===== config.mk =====
export PLATFORM = asap7
export DESIGN_NAME = keypad_scan_debounce
export DESIGN_NICKNAME = d
export VERILOG_FILES = /design/src/rtl/keypad_scan_debounce.sv
export SDC_FILE = /design/constraint.sdc
export NUM_CORES = 1
export LEC_CHECK = 0
export ABC_CLOCK_PERIOD_IN_PS = 385
export BUFFER_PORTS_ARGS = -buffer_cell BUFx2_ASAP7_75t_R
export CAP_MARGIN = 20
export CORE_AREA = 2 2 13.2 13.4
export CORNER = BC
export DETAILED_ROUTE_END_ITERATION = 7
export DIE_AREA = 0 0 15.2 15.4
export SETUP_SLACK_MARGIN = 20.0
export SYNTH_ARGS = -nofsm -noshare
export SYNTH_HDL_FRONTEND = slang
export SYNTH_SLANG_ARGS = --single-unit

===== constraint.sdc =====
# times in ps, capacitances in fF
create_clock -name clk -period 385 [get_ports clk]
set_input_delay 57.75 -clock clk [delete_from_list [all_inputs] [get_ports clk]]
set_output_delay 57.75 -clock clk [all_outputs]
set_load 0.5 [all_outputs]

===== src/rtl/keypad_scan_debounce.sv =====
// Matrix keypad scanner: one-cold column drive, synchronised active-low rows,
// press/release debounce with first-key lock, optional auto-repeat and key history.
module keypad_scan_debounce #(
    parameter int NROWS        = 4,
    parameter int NCOLS        = 4,
    parameter int SCAN_CYCLES  = 1000,
    parameter int DEBOUNCE     = 50000,
    parameter int REPEAT_DELAY = 500000,
    parameter int REPEAT_RATE  = 100000,
    parameter int NDIGITS      = 2,
    localparam int KW          = $clog2(NROWS * NCOLS)
) (
    input  logic                   clk,
    input  logic                   reset,
    input  logic                   repeat_en,
    input  logic [NROWS-1:0]       rows,
    output logic [NCOLS-1:0]       cols,
    output logic [KW-1:0]          key_code,
    output logic                   key_valid,
    output logic                   key_held,
    output logic [NDIGITS*KW-1:0]  history
);

    localparam int RW    = (NROWS > 1) ? $clog2(NROWS) : 1;
    localparam int CW    = (NCOLS > 1) ? $clog2(NCOLS) : 1;
    localparam int SCW   = $clog2(SCAN_CYCLES + 1);
    localparam int DBW   = $clog2(DEBOUNCE + 1);
    localparam int RPMAX = (REPEAT_DELAY > REPEAT_RATE) ? REPEAT_DELAY : REPEAT_RATE;
    localparam int RPW   = $clog2(RPMAX + 1);

    typedef enum logic [1:0] {
        S_SCAN       = 2'd0,
        S_PRESS_DB   = 2'd1,
        S_HELD       = 2'd2,
        S_RELEASE_DB = 2'd3
    } state_t;

    state_t                 state_reg, state_next;
    logic [NROWS-1:0]       sync1_reg, sync2_reg;
    logic [CW-1:0]          col_idx_reg, col_next;
    logic [RW-1:0]          row_idx_reg, first_row;
    logic [SCW-1:0]         scan_cnt_reg;
    logic [DBW-1:0]         db_cnt_reg;
    logic [RPW-1:0]         rep_cnt_reg;
    logic                   rep_armed_reg;
    logic [KW-1:0]          key_code_reg, new_code, push_code;
    logic                   key_valid_reg;
    logic [NDIGITS*KW-1:0]  history_reg, history_next;
    logic                   any_low, row_low, scan_last, db_last, rep_hit, accept, push;

    // Lowest-index low row wins when several rows are low on the sampled column.
    always_comb begin
        first_row = '0;
        for (int i = NROWS - 1; i >= 0; i--) begin
            if (!sync2_reg[i]) first_row = RW'(i);
        end
    end

    assign any_low   = ~&sync2_reg;
    assign row_low   = ~sync2_reg[row_idx_reg];
    assign scan_last = (scan_cnt_reg == SCW'(SCAN_CYCLES - 1));
    assign db_last   = (db_cnt_reg == DBW'(DEBOUNCE - 1));
    assign rep_hit   = repeat_en && row_low &&
                       (rep_cnt_reg == (rep_armed_reg ? RPW'(REPEAT_RATE - 1) : RPW'(REPEAT_DELAY - 1)));
    assign accept    = (state_reg == S_PRESS_DB) && row_low && db_last;
    assign push      = accept || ((state_reg == S_HELD) && rep_hit);
    assign new_code  = KW'(row_idx_reg) * KW'(NCOLS) + KW'(col_idx_reg);
    assign push_code = accept ? new_code : key_code_reg;
    assign col_next  = (col_idx_reg == CW'(NCOLS - 1)) ? '0 : col_idx_reg + CW'(1);

    genvar gi;
    generate
        for (gi = 0; gi < NCOLS; gi++) begin : g_cols
            assign cols[gi] = (col_idx_reg != CW'(gi));
        end
        for (gi = 0; gi < NDIGITS; gi++) begin : g_hist
            if (gi == 0) begin : g_head
                assign history_next[KW-1:0] = push_code;
            end else begin : g_tail
                assign history_next[gi*KW +: KW] = history_reg[(gi-1)*KW +: KW];
            end
        end
    endgenerate

    always_ff @(posedge clk) begin
        if (reset) state_reg <= S_SCAN;
        else       state_reg <= state_next;
    end

    always_comb begin
        state_next = state_reg;
        case (state_reg)
            S_SCAN:       if (scan_last && any_low) state_next = S_PRESS_DB;
            S_PRESS_DB:   if (!row_low) state_next = S_SCAN;
                          else if (db_last) state_next = S_HELD;
            S_HELD:       if (!row_low) state_next = S_RELEASE_DB;
            S_RELEASE_DB: if (row_low) state_next = S_HELD;
                          else if (db_last) state_next = S_SCAN;
            default:      state_next = S_SCAN;
        endcase
    end

    always_comb begin
        key_held  = (state_reg == S_HELD) || (state_reg == S_RELEASE_DB);
        key_valid = key_valid_reg;
        key_code  = key_code_reg;
        history   = history_reg;
    end

    // Counters are cleared on every exit from their state, so none can run past its limit.
    always_ff @(posedge clk) begin
        if (reset) begin
            sync1_reg     <= '1;
            sync2_reg     <= '1;
            col_idx_reg   <= '0;
            row_idx_reg   <= '0;
            scan_cnt_reg  <= '0;
            db_cnt_reg    <= '0;
            rep_cnt_reg   <= '0;
            rep_armed_reg <= 1'b0;
            key_code_reg  <= '0;
            key_valid_reg <= 1'b0;
            history_reg   <= '0;
        end else begin
            sync1_reg     <= rows;
            sync2_reg     <= sync1_reg;
            key_valid_reg <= push;
            if (push) begin
                key_code_reg <= push_code;
                history_reg  <= history_next;
            end
            case (state_reg)
                S_SCAN: begin
                    if (scan_last) begin
                        scan_cnt_reg <= '0;
                        if (any_low) begin
                            row_idx_reg <= first_row;
                            db_cnt_reg  <= DBW'(1);
                        end else begin
                            col_idx_reg <= col_next;
                        end
                    end else begin
                        scan_cnt_reg <= scan_cnt_reg + SCW'(1);
                    end
                end
                S_PRESS_DB: begin
                    rep_cnt_reg   <= '0;
                    rep_armed_reg <= 1'b0;
                    if (!row_low || db_last) db_cnt_reg <= '0;
                    else                     db_cnt_reg <= db_cnt_reg + DBW'(1);
                end
                S_HELD: begin
                    if (!row_low) begin
                        db_cnt_reg    <= DBW'(1);
                        rep_cnt_reg   <= '0;
                        rep_armed_reg <= 1'b0;
                    end else if (!repeat_en) begin
                        rep_cnt_reg   <= '0;
                        rep_armed_reg <= 1'b0;
                    end else if (rep_hit) begin
                        rep_cnt_reg   <= '0;
                        rep_armed_reg <= 1'b1;
                    end else begin
                        rep_cnt_reg   <= rep_cnt_reg + RPW'(1);
                    end
                end
                S_RELEASE_DB: begin
                    if (row_low) begin
                        db_cnt_reg <= '0;
                    end else if (db_last) begin
                        db_cnt_reg  <= '0;
                        col_idx_reg <= col_next;
                    end else begin
                        db_cnt_reg <= db_cnt_reg + DBW'(1);
                    end
                end
                default: ;
            endcase
        end
    end

endmodule


== Word-level counts from Yosys, hierarchy flattened ==
Cells that the tools add are included.
Operators by class
  divide/modulo/power cells: 0
  bitwise gates (word level): 2
  equality and inequality tests: 20
  multiply operators: 0
  magnitude comparators: 1
  shift operators: 0
  reduce and logical (&&, ||, !) cells: 20
  mux-type cells: 37
  add/sub/neg operators: 5
Operator list (number)
  $mux W16: 6
  $mux W19: 4
  $pmux W16 S4: 1
  $pmux W19 S2: 1
  $mux W2: 15
  $add A19 B1 Y19 const B: 1
  $eq A19 B19 Y1: 1
  $ne A2 B2 Y1 const B: 9
  $add A16 B1 Y16 const B: 1
  $eq A16 B16 Y1 const B: 1
  $add A10 B1 Y10 const B: 1
  $eq A10 B10 Y1 const B: 1
  $mux W10: 1
  $pmux W2 S4: 1
  $reduce_and A4 Y1: 2
  $eq A2 B2 Y1 const B: 3
  $logic_and A1 B1 Y1: 6
  $ne A3 B3 Y1 const B: 2
  $reduce_and A3 Y1: 2
  $reduce_bool A2 Y1: 3
  $reduce_and A5 Y1: 1
  $add A4 B2 Y4: 1
  $mux W1: 4
  $mux W4: 1
  other kinds (13): 16
Storage, ports and cells
  memories kept: 0
  flip-flop bits (word level): 73
  bits in latches: 0
  RAM bits: 0
  output and inout bits: 18
  word-level logic and storage cells: 97
  bits in read-only memories: 0

== Longest topological paths before layout ==
Gate-level depths: netlist (run 1).
  word-level depth: 9
  gate-level depth with buffers: 9
  gate-level depth less buffers: 6

== Worst setup path after synthesis (run 1) ==
Ideal clock, no wire load.
  kind: reg-to-reg
  start: register row_idx_reg[1]
  end: register rep_cnt_reg[4]
  stages on the path, launching flop included: 9
  library setup time: 15.1 ps
  arrival: 220.7 ps
  setup slack: 149.2 ps
  data required time: 369.9 ps
  clock period less this slack: 235.8 ps
  cells stage by stage: DFFHQNx1 NAND2x1 OA211x2 BUFx6f OR4x1 OR2x2 OAI22x1 BUFx6f AND3x4
Between the ends
  word-level cells in the longest chain between the ends: 9
Ends and longest elaborated chain
  start: declaration: line 41  | logic [RW-1:0] row_idx_reg, first_row;
  start signal: assignment: line 137  | row_idx_reg <= first_row;
  $bmux W1 S2 (*): line 60  | assign row_low = ~sync2_reg[row_idx_reg];
  $mux W1 (implied by the code) (*): line 60
  $not A1 Y1: line 60
  $logic_and A1 B1 Y1 (2 in series): line 63  | assign rep_hit = repeat_en && row_low &&
  $mux W19: line 160  | end else if (rep_hit) begin
  $mux W19: line 157  | end else if (!repeat_en) begin
  $mux W19 (*): line 153  | if (!row_low) begin
  $pmux W19 S2 (*): line 132  | case (state_reg)
  end signal: assignment: line 164  | rep_cnt_reg <= rep_cnt_reg + RPW'(1);
  end: declaration: line 44  | logic [RPW-1:0] rep_cnt_reg;
Every way passes the cells marked *; elsewhere a longest branch is shown, timed or not. The select of a mux whose other input is x is not followed.
A chain may end at the register's enable or synchronous reset.

== Worst setup path after layout (run 1) ==
  start: register row_idx_reg[1]
  end: register rep_cnt_reg[7]
Same word-level chain as after synthesis.

==> run_results.csv, run 1 <==
group,metric,value,unit
status,status,"completed",
timing,skew,3.37,ps
global_routing,use_m3,8.15,%
final_layout,insertedDiodeCount,0,
final_layout,largest_reg_flops,19,
clock_network,h-tree-depth,3,
final_layout,utilization,43.6,%
worst_setup_path,slowest_delay,55,ps
clock_network,cts_hold_buf,0,
routing,drcViolationCount,0,
power_and_ir_drop,p_sw_share,24.0,%
synthesis,synthCells,376,
timing,slew_viol_final,0,
power_and_ir_drop,seq_power_share,59.8,%
global_routing,grtUsageTotal,4.38,%
routing,viasPerCell,6.56,
clock_network,cts_max_path_buffers,2,
timing,rsz0062_at_grt,"no",
floorplan,core-area,123,µm²
power_and_ir_drop,max-vdd-ir-drop,2.87,mV
routing,dr.pass1.iters,2,
timing,hold_violations,0,
worst_setup_path,critPathSlowestCell,"OAI22x1",
synthesis,syn_nets,383,
synthesis,synth_compound_gate_area_share,12.4,%
synthesis,synth_comb_area_leader,"simple AND/OR/NAND/NOR gates",
clock_network,cts_tree,"done",
clock_network,root_buffer,"BUFx4",
placement,gp_congestion,0.528,
power_and_ir_drop,leakagePower,34.0,nW
synthesis,synth-simple-area-share,35.8,%
routing,drt-initial-drc-count,98,
floorplan,die_h,15.4,µm
timing,period_share,67.1,%
synthesis,ys_types,30,
worst_setup_path,path_cells,"NAND2x1 > OA211x2 > OR4x1 > OR2x2 > OAI22x1 > AND3x4",
synthesis,synth-seq-cells,69,
clock_network,postCtsSetupBuffers,0,
final_layout,drive_above_1_share,31.7,%
synthesis,synth_area_per_cell,0.132,µm²
timing,worstMarginPinSlew,131,ps
power_and_ir_drop,p_sw,0.110,mW
power_and_ir_drop,comb_power_share,3.1,%
flow_run,maxCapViolations,0,
global_routing,grt_pass1_vias,2841,
floorplan,start_util,40.4,%
floorplan,ios,25,
placement,port_buffers,24,
clock_network,path_clk_slew,16,ps
global_routing,grt_use_m2,9.76,%
timing,fmax,3.87,GHz
power_and_ir_drop,p_per_area,8520,mW/mm²
synthesis,ys.warnings.count,1,
clock_network,clkLatencyLatePin,48,ps
synthesis,synth_fa_ha_area_share,0,%
timing,slew_headroom,59.0,%
worst_setup_path,crit_type,"reg2reg",
worst_hold_path,hp-class,"in2reg",
final_layout,nets,401,
timing,min_period,258,ps
floorplan,dieWidth,15.2,µm
worst_hold_path,holdPathStages,2,
global_routing,grt_overflow_total,0,
routing,num_vias,3148,
final_layout,syn2layout_area_growth,8.16,%
worst_setup_path,crit_path_end_kind,"register",
worst_setup_path,required,424,ps
clock_network,cts_buffers,9,
clock_network,clock-sinks,69,
routing,final_antenna_net_count,0,
timing,setup-violations-final,0,
global_routing,grt_max_degree,24,
worst_setup_path,reg2regPathDepth,6,
placement,dp.final_hpwl,604,µm
power_and_ir_drop,power,0.458,mW
global_routing,grt_pass1_wl,1330,µm
global_routing,use_m4,1.92,%
power_and_ir_drop,clkPwrFrac,37.1,%
floorplan,num_rows,41,
timing,totalNegativeSetupSlack,0,ps
clock_network,post_cts_resized,0,
routing,routed_wl,822,µm
synthesis,synth_area,49.7,µm²
synthesis,ys_seq_area_share,40.5,%
floorplan,dieArea,234,µm²
worst_setup_path,start_kind,"register",
global_routing,grt_busiest_layer,"M2",
power_and_ir_drop,p_int,0.348,mW
routing,routedWlPerCell,1.71,µm
synthesis,synth_xor_area_share,5.16,%
worst_setup_path,worstPathMaxFanout,19,
worst_setup_path,cp.arrival,297,ps
-- synth_stat cells, drive strengths merged --
library cell	count	area [µm²]
AND2	17	1.78
OAI22	1	0.146
XOR2	7	1.12
OA21	11	1.12
OR5	3	0.350
OR3	26	2.27
AND3	31	3.30
OA211	17	1.98
NOR3	3	0.481
OR4	18	1.84
INV	36	1.57
NAND2	39	3.41
NAND3	1	0.160
OAI21	11	1.28
OR2	21	1.84
BUF	17	1.49
XNOR2	9	1.44
AOI21	4	0.467
AND5	2	0.233
AO221	1	0.146
DFFHQN	69	20.1
AO21	6	0.525
AO22	1	0.131
NOR2	15	1.31
AOI211	2	0.350
AND4	8	0.816
-- placed cells by master, fill, tap and decap left out --
cell type  Yosys  routed
AOI21x1        4       4
INVx3          0       4
AO21x1         6       6
DFFHQNx1      69      69
AO22x1         1       1
AO221x1        1       1
OAI21x1       11      11
OR5x1          3       3
AND2x4         5       5
NAND3x1        1       1
XOR2x2         7       7
AND3x1        26      26
OR2x2         21      21
BUFx4f         0       1
NAND2x1       39      39
INVx1         36      36
OR3x1         26      26
BUFx2         12      25
OA21x2        11      11
AND3x4         5       5
OAI22x1        1       1
OR4x1         18      18
NOR2x1        15      15
AND2x2        12      12
AND5x1         2       2
AND4x1         8       8
AOI211x1       2       2
OA211x2       17      17
BUFx4          0       9
XNOR2x2        9       9
NOR3x1         3       3
-- final timing paths --
path	start	endpoint	slack (ps)
hold / removal	rows[2]	sync1_reg[2]	23
setup / recovery	row_idx_reg[1]	rep_cnt_reg[7]	127
hold reg to reg	sync1_reg[0]	sync2_reg[0]	31
setup reg to reg	row_idx_reg[1]	rep_cnt_reg[7]	127
-- per-layer routing --
metal / wire (µm) / vias up
M7: 0 / -
M5: 21 / 0
M4: 51 / 24
M6: 0 / 0
M3: 393 / 97
M2: 355 / 1709
M1: - / 1318
-- final cells by class --
type / count / area, µm²
multi-input cells: 254 / 26.5
clock buffers: 11 / 1.11
inverters: 36 / 1.57
flip-flops and latches: 69 / 20.1
repair buffers: 24 / 1.75
fillers: 625 / 69.4
well taps: 82 / 2.39
clock inverters: 4 / 0.292
-- worst max-delay path, delay by kind of cell, from the launching register on --
| kind | cells | cell delay [ps] |
|---|---|---|
| AND/OR/NAND/NOR | 4 | 99 |
| AO/OA/AOI/OAI | 2 | 89 |
| flip-flops | 1 | 54 |
-- power groups by stage --
stage / clock, mW / sequential (mW) / combinational, mW
2_1_floorplan: 0 / 0.284 / 0.0134
3_3_place_gp: 0 / 0.284 / 0.0142
3_5_place_dp: 0 / 0.284 / 0.0144
4_1_cts: 0.172 / 0.274 / 0.0144
5_1_grt: 0.182 / 0.274 / 0.0150
6_report: 0.170 / 0.274 / 0.0142
-- through the flow --
stage	setup WS, ps	area [µm²]	hold slack (ps)	cells
final	127	53.7	23.2	480
after global routing	118	53.7	19.3	480
after CTS	129	53.7	22.3	480
after detailed placement	125	52.3	30.6	465
after global placement	128	52.3	30.6	465
after floorplan	149	49.7	30.4	376
-- logic make-up (layout without fill, tap and decap cells) --
logic type / count (synthesis) / count (layout)
AO/OA/AOI/OAI: 54 / 54
flip-flops: 69 / 69
AND/OR/NAND/NOR: 184 / 184
XOR/XNOR: 16 / 16
buffers and inverters: 53 / 75
Power figures use the tool's default switching activity.
==> run 2, diff against run 1 <==
Settings changed: ABC_AREA set to 1, ABC_CLOCK_PERIOD_IN_PS 385 to 230, CORE_AREA 2 2 13.2 13.4 to 2 2 14.3 14.5, DIE_AREA 0 0 15.2 15.4 to 0 0 16.3 16.5.
Clock period 385 ps to 230 ps, I/O delays scaled along.
==> run 2 against run 1 <==
Net effect:
- power up 83%
- first-iteration DRC count decreased by 85%
- setup slack got worse by 100 ps
- count of clock-buffer cells in the layout is 5 higher
- die area up 15%
- non-clock buffer count grew 33
- sequential share of layout area shrank 8.1 points
==> run_results.csv, run 2 <==
group,metric,value,unit
placement,dp.final_hpwl,788,µm
floorplan,start_util,41.0,%
final_layout,drive_above_1_share,32.3,%
placement,port_buffers,24,
clock_network,root_buffer,"BUFx4",
synthesis,synth_area,60.8,µm²
worst_setup_path,path_cells,"INVx4 > NOR2x2 > NOR2x2 > OAI21x1 > NAND2x1 > NOR2x2 > BUFx6f > AND3x4 > NOR3x2",
worst_setup_path,ff2ff_setup_slack,25,ps
synthesis,ys_seq_area_share,33.1,%
routing,wl_m4,59,µm
timing,totalNegativeSetupSlack,0,ps
routing,drt-initial-drc-count,15,
status,status,"completed",
routing,wl_m2,425,µm
synthesis,ys.warnings.count,1,
synthesis,synth-main-ff-cell,"DFFHQNx1",
floorplan,core-area,148,µm²
routing,final_antenna_net_count,0,
power_and_ir_drop,p_per_area,12200,mW/mm²
synthesis,yosys-top-cells-count,"69 x DFFHQNx1, 68 x INVx1, 63 x NOR2x1",
timing,slew_headroom,83.4,%
global_routing,grt_pass1_wl,1670,µm
routing,dr.pass1.iters,2,
timing,fmax,4.87,GHz
worst_setup_path,path_buf_inv,2,
timing,rsz0062_at_grt,"yes",
global_routing,grt_max_degree,21,
worst_setup_path,start_kind,"register",
clock_network,path_clk_slew,17,ps
synthesis,synth_area_per_cell,0.124,µm²
final_layout,largest_reg_flops,19,
timing,hold_violations,0,
worst_setup_path,crit_type,"reg2reg",
floorplan,ios,25,
flow_run,maxCapViolations,0,
routing,drcViolationCount,0,
floorplan,num_rows,45,
worst_hold_path,hp-class,"in2reg",
timing,worstMarginPinSlew,53.2,ps
timing,slew_viol_final,0,
routing,routed_wl,1010,µm
synthesis,synth_area_leader_cell,"DFFHQNx1",
clock_network,clkLatencyLatePin,48,ps
worst_setup_path,slowest_delay,54,ps
floorplan,dieArea,269,µm²
worst_setup_path,required,268,ps
synthesis,syn_nets,497,
final_layout,layout_common_cells,"68 x INVx1, 64 x DFFHQNx1, 62 x NOR2x1, 58 x NAND2x1, 32 x BUFx2",
power_and_ir_drop,max-vdd-ir-drop,2.91,mV
clock_network,cts_tree,"done",
synthesis,synth_top_area_share,33.1,%
timing,skew,3.69,ps
synthesis,yosysMostFrequentCell,"DFFHQNx1",
placement,post-place-ws,10.6,ps
routing,wl_m3,493,µm
clock_network,cts_buffers,9,
global_routing,grtUsageTotal,4.82,%
synthesis,synth-seq-cells,69,
clock_network,cts_max_path_buffers,2,
global_routing,grt_pass1_vias,3787,
worst_setup_path,crit_path_end_kind,"register",
worst_setup_path,worstPathMaxFanout,9,
routing,viasPerCell,6.00,
power_and_ir_drop,leakagePower,43.9,nW
worst_setup_path,cp.arrival,243,ps
final_layout,final_common_cell,"INVx1",
final_layout,syn2layout_area_growth,13.2,%
final_layout,nets,553,
floorplan,dieWidth,16.3,µm
worst_setup_path,crit_path_frequent_cell,"NOR2x2",
timing,setup-violations-final,0,
clock_network,clock-sinks,69,
worst_setup_path,path_delay_family,"simple AND/OR/NAND/NOR gates",
routing,routedWlPerCell,1.57,µm
timing,layout_setup_ws,24.7,ps
timing,period_share,89.2,%
placement,gp_congestion,0.545,
routing,top_layer,"M5",
synthesis,synthCells,490,
floorplan,die_h,16.5,µm
synthesis,async_reset_ff_share,0,%
timing,min_period,205,ps
synthesis,ys_types,31,
synthesis,synthTopCellsByArea,"DFFHQNx1 33%, NOR2x1 9.1%, NAND2x1 8.3%",
final_layout,insertedDiodeCount,0,
worst_setup_path,critPathSlowestCell,"DFFHQNx2",
global_routing,grt_overflow_total,0,
clock_network,h-tree-depth,3,
routing,num_vias,3847,
run 2: final timing paths:
check / end / start / cells after the start
worst min-delay path: col_idx_reg[0] / reset / 2
worst max register to register: db_cnt_reg[6] / row_idx_reg[0] / 9
worst max-delay path: db_cnt_reg[6] / row_idx_reg[0] / 9
worst min register to register: sync2_reg[3] / sync1_reg[3] / 1
run 2: cells by family after synthesis:
| family | share of synthesized area [%] |
|---|---|
| and+or+nand+nor | 41.1 |
| DFF | 33.1 |
| buffers and inverters | 8.03 |
| AOI/OAI and AO/OA | 15.4 |
| xor gates and xnor gates | 2.37 |
run 2: cell type report:
| type | instances | area, µm² |
|---|---|---|
| Fill cell | 778 | 79.4 |
| Multi-Input combinational cell | 333 | 36.0 |
| Sequential cell | 69 | 20.2 |
| Timing Repair Buffer | 57 | 4.72 |
| Inverter | 76 | 3.51 |
| Tap cell | 90 | 2.62 |
| Clock buffer | 16 | 1.79 |
run 2: metrics by stage:
stage	total power [mW]	util (%)	hold slack [ps]	instance area, µm²	instances
floorplan	0.506	-	30.4	61.0	490
global placement	0.512	44.1	31.2	65.3	606
detailed placement	0.512	44.1	31.0	65.3	606
CTS	0.845	45.6	3.11	67.6	628
global route	0.860	46.4	2.06	68.9	641
finish	0.838	46.4	4.99	68.9	641
run 2: metal layers:
layer  track usage (%)  up-vias
M1                   -     1664
M2                10.3     2058
M3                9.68       96
M4                1.77       29
M5                1.70        0
M6                   0        0
M7                   0        -
run 2: power by group:
| group | internal, mW | total, mW | switching, mW |
|---|---|---|---|
| clock | 0.184 | 0.340 | 0.156 |
| combinational | 0.0160 | 0.0404 | 0.0244 |
| sequential | 0.454 | 0.458 | 0.00364 |
| total | 0.654 | 0.838 | 0.184 |
run 2: repair_timing:
action / in CTS / in global routing
setup endpoints to repair: 15 / 29
endpoints found under the hold margin: 4 / 0
gates resized for setup: 2 / 5
gates cloned: 0 / 1
setup buffers: 2 / 12
hold buffers: 4 / 0
pin swaps: 0 / 7
==> run 3, diff against run 2 <==
Settings changed: ABC_CLOCK_PERIOD_IN_PS 230 to 201.
Clock period 230 ps to 201 ps, I/O delays scaled along.
==> run 3 against run 2 <==
Net effect:
- first-iteration DRC count increased to 2.7 times the previous value
- count of clock-buffer cells in the layout is 1 lower
- cell area grew 11%
- routed wire length rose by 8.8%
- sequential power up 14%
- die area unchanged
- critical endpoint unchanged
==> run_results.csv, run 3 (synthesis gave the netlist of run 2 again) <==
group,metric,value,unit
worst_setup_path,reg2reg_from,"sync2_reg[0]",
clock_network,root_buffer,"BUFx4",
final_layout,regArea,20.2,µm²
floorplan,num_rows,45,
final_layout,insertedDiodeCount,0,
clock_network,clock-sinks,69,
global_routing,grt_pass1_vias,4109,
routing,drcViolationCount,0,
final_layout,layout_common_cells,"88 x BUFx3, 65 x DFFHQNx1, 64 x INVx1, 59 x NOR2x1, 55 x NAND2x1",
floorplan,dieArea,269,µm²
timing,whs,7.11,ps
floorplan,start_util,41.0,%
timing,skew,2.96,ps
global_routing,use_m3,10.8,%
worst_setup_path,crit_path_start,"sync2_reg[0]",
timing,hold_violations,0,
routing,wl_m3,543,µm
timing,layout_setup_ws,0.450,ps
worst_setup_path,crit_type,"reg2reg",
timing,slew_viol_final,0,
timing,min_period,201,ps
worst_hold_path,hp-class,"in2reg",
routing,wl_m4,63,µm
timing,period_share,99.8,%
routing,final_antenna_net_count,0,
global_routing,grt_busiest_layer,"M2",
global_routing,grt_overflow_total,0,
timing,setup-violations-final,0,
global_routing,grt_pass1_wl,1830,µm
floorplan,die_h,16.5,µm
routing,drt-initial-drc-count,41,
worst_setup_path,worstPathMaxFanout,9,
clock_network,h-tree-depth,3,
routing,num_vias,4185,
placement,port_buffers,24,
global_routing,grt_max_degree,14,
final_layout,utilization,51.6,%
power_and_ir_drop,power,1.02,mW
timing,worstMarginPinSlew,44.7,ps
power_and_ir_drop,max-vdd-ir-drop,3.76,mV
final_layout,syn2layout_area_growth,25.8,%
timing,slew_headroom,86.0,%
global_routing,use_m4,1.42,%
final_layout,fillers,804,
worst_setup_path,reg2reg_to,"db_cnt_reg[6]",
worst_setup_path,ff2ff_setup_slack,0.5,ps
routing,wl_m2,457,µm
worst_setup_path,required,241,ps
final_layout,drive_above_1_share,42.0,%
global_routing,grt_use_m2,11.3,%
worst_setup_path,reg2regPathDepth,8,
worst_setup_path,critPathCapture,"db_cnt_reg[6]",
routing,routed_wl,1100,µm
worst_setup_path,start_kind,"register",
timing,fmax,4.99,GHz
floorplan,ios,25,
clock_network,cts_tree,"done",
final_layout,final_area,76.5,µm²
clock_network,cts_buffers,9,
clock_network,path_clk_slew,17,ps
worst_setup_path,cp.arrival,240,ps
placement,post_dp_cell_area,70.3,µm²
clock_network,cts_max_path_buffers,2,
power_and_ir_drop,leakagePower,54.9,nW
placement,gp_congestion,0.534,
placement,dp.final_hpwl,848,µm
final_layout,nets,623,
routing,dr.pass1.iters,2,
global_routing,grtUsageTotal,5.24,%
clock_network,clkLatencyLatePin,48,ps
flow_run,maxCapViolations,0,
routing,routedWlPerCell,1.54,µm
timing,rsz0062_at_grt,"yes",
routing,viasPerCell,5.89,
final_layout,largest_reg_flops,19,
final_layout,final_common_cell,"BUFx3",
status,status,"completed",
floorplan,core-area,148,µm²
power_and_ir_drop,p_per_area,13300,mW/mm²
placement,post-place-ws,-12.4,ps
final_layout,multi_input_area,36.7,µm²
worst_setup_path,crit_path_end_kind,"register",
floorplan,dieWidth,16.3,µm
[run 3: worst min-delay path by stage]
| stage | endpoint | slack, ps | cells past startpoint | from |
|---|---|---|---|---|
| 6_report | sync1_reg[3] | 7 | 3 | rows[3] |
| 4_1_cts | sync1_reg[1] | 5 | 3 | rows[1] |
| 3_5_place_dp | sync2_reg[3] | 31 | 1 | sync1_reg[3] |
| 5_1_grt | sync1_reg[3] | 4 | 3 | rows[3] |
| 3_3_place_gp | sync2_reg[3] | 31 | 1 | sync1_reg[3] |
| 2_1_floorplan | sync2_reg[0] | 30 | 1 | sync1_reg[0] |
[run 3: layout make-up]
class | count | area share [%]
repair buffers | 127 | 14.7
well taps | 90 | 3.43
flip-flops and latches | 69 | 26.4
clock buffers | 15 | 2.63
clock inverters | 1 | 0.0953
multi-input cells | 333 | 48.0
inverters | 76 | 4.76
[run 3: worst max-delay path: stages, from the launching register on]
cell      delay (ps)
DFFHQNx1          48
INVx1             15
NAND2x1            9
OR3x1             27
NAND2x1           17
NOR2x2            20
BUFx6f            23
AND3x4            21
NOR3x2             8
[run 3: power by group]
group	switching (mW)	total, mW	internal [mW]
registers	0.00334	0.523	0.519
logic	0.0310	0.0566	0.0256
clock network	0.191	0.441	0.250
[run 3: repair_timing]
action	in CTS	in global routing
endpoints found under the setup margin	53	55
hold buffers	5	0
pin swaps	20	16
gates resized for setup	14	6
setup buffers	24	8
hold endpoints to repair	6	0
gates cloned	2	0
[run 3: per-layer routing]
| metal | vias to the layer above | part of all wire (%) |
|---|---|---|
| M6 | 0 | 0 |
| M3 | 119 | 50 |
| M5 | 0 | 2.8 |
| M1 | 1803 | - |
| M4 | 25 | 5.7 |
| M7 | - | 0 |
| M2 | 2238 | 42 |
[run 3: per-stage QoR]
step                TNS [ps]  instances
finish                     0        711
floorplan              -84.6        490
global placement       -37.7        656
CTS                        0        703
detailed placement     -69.7        656
global route           -47.4        711
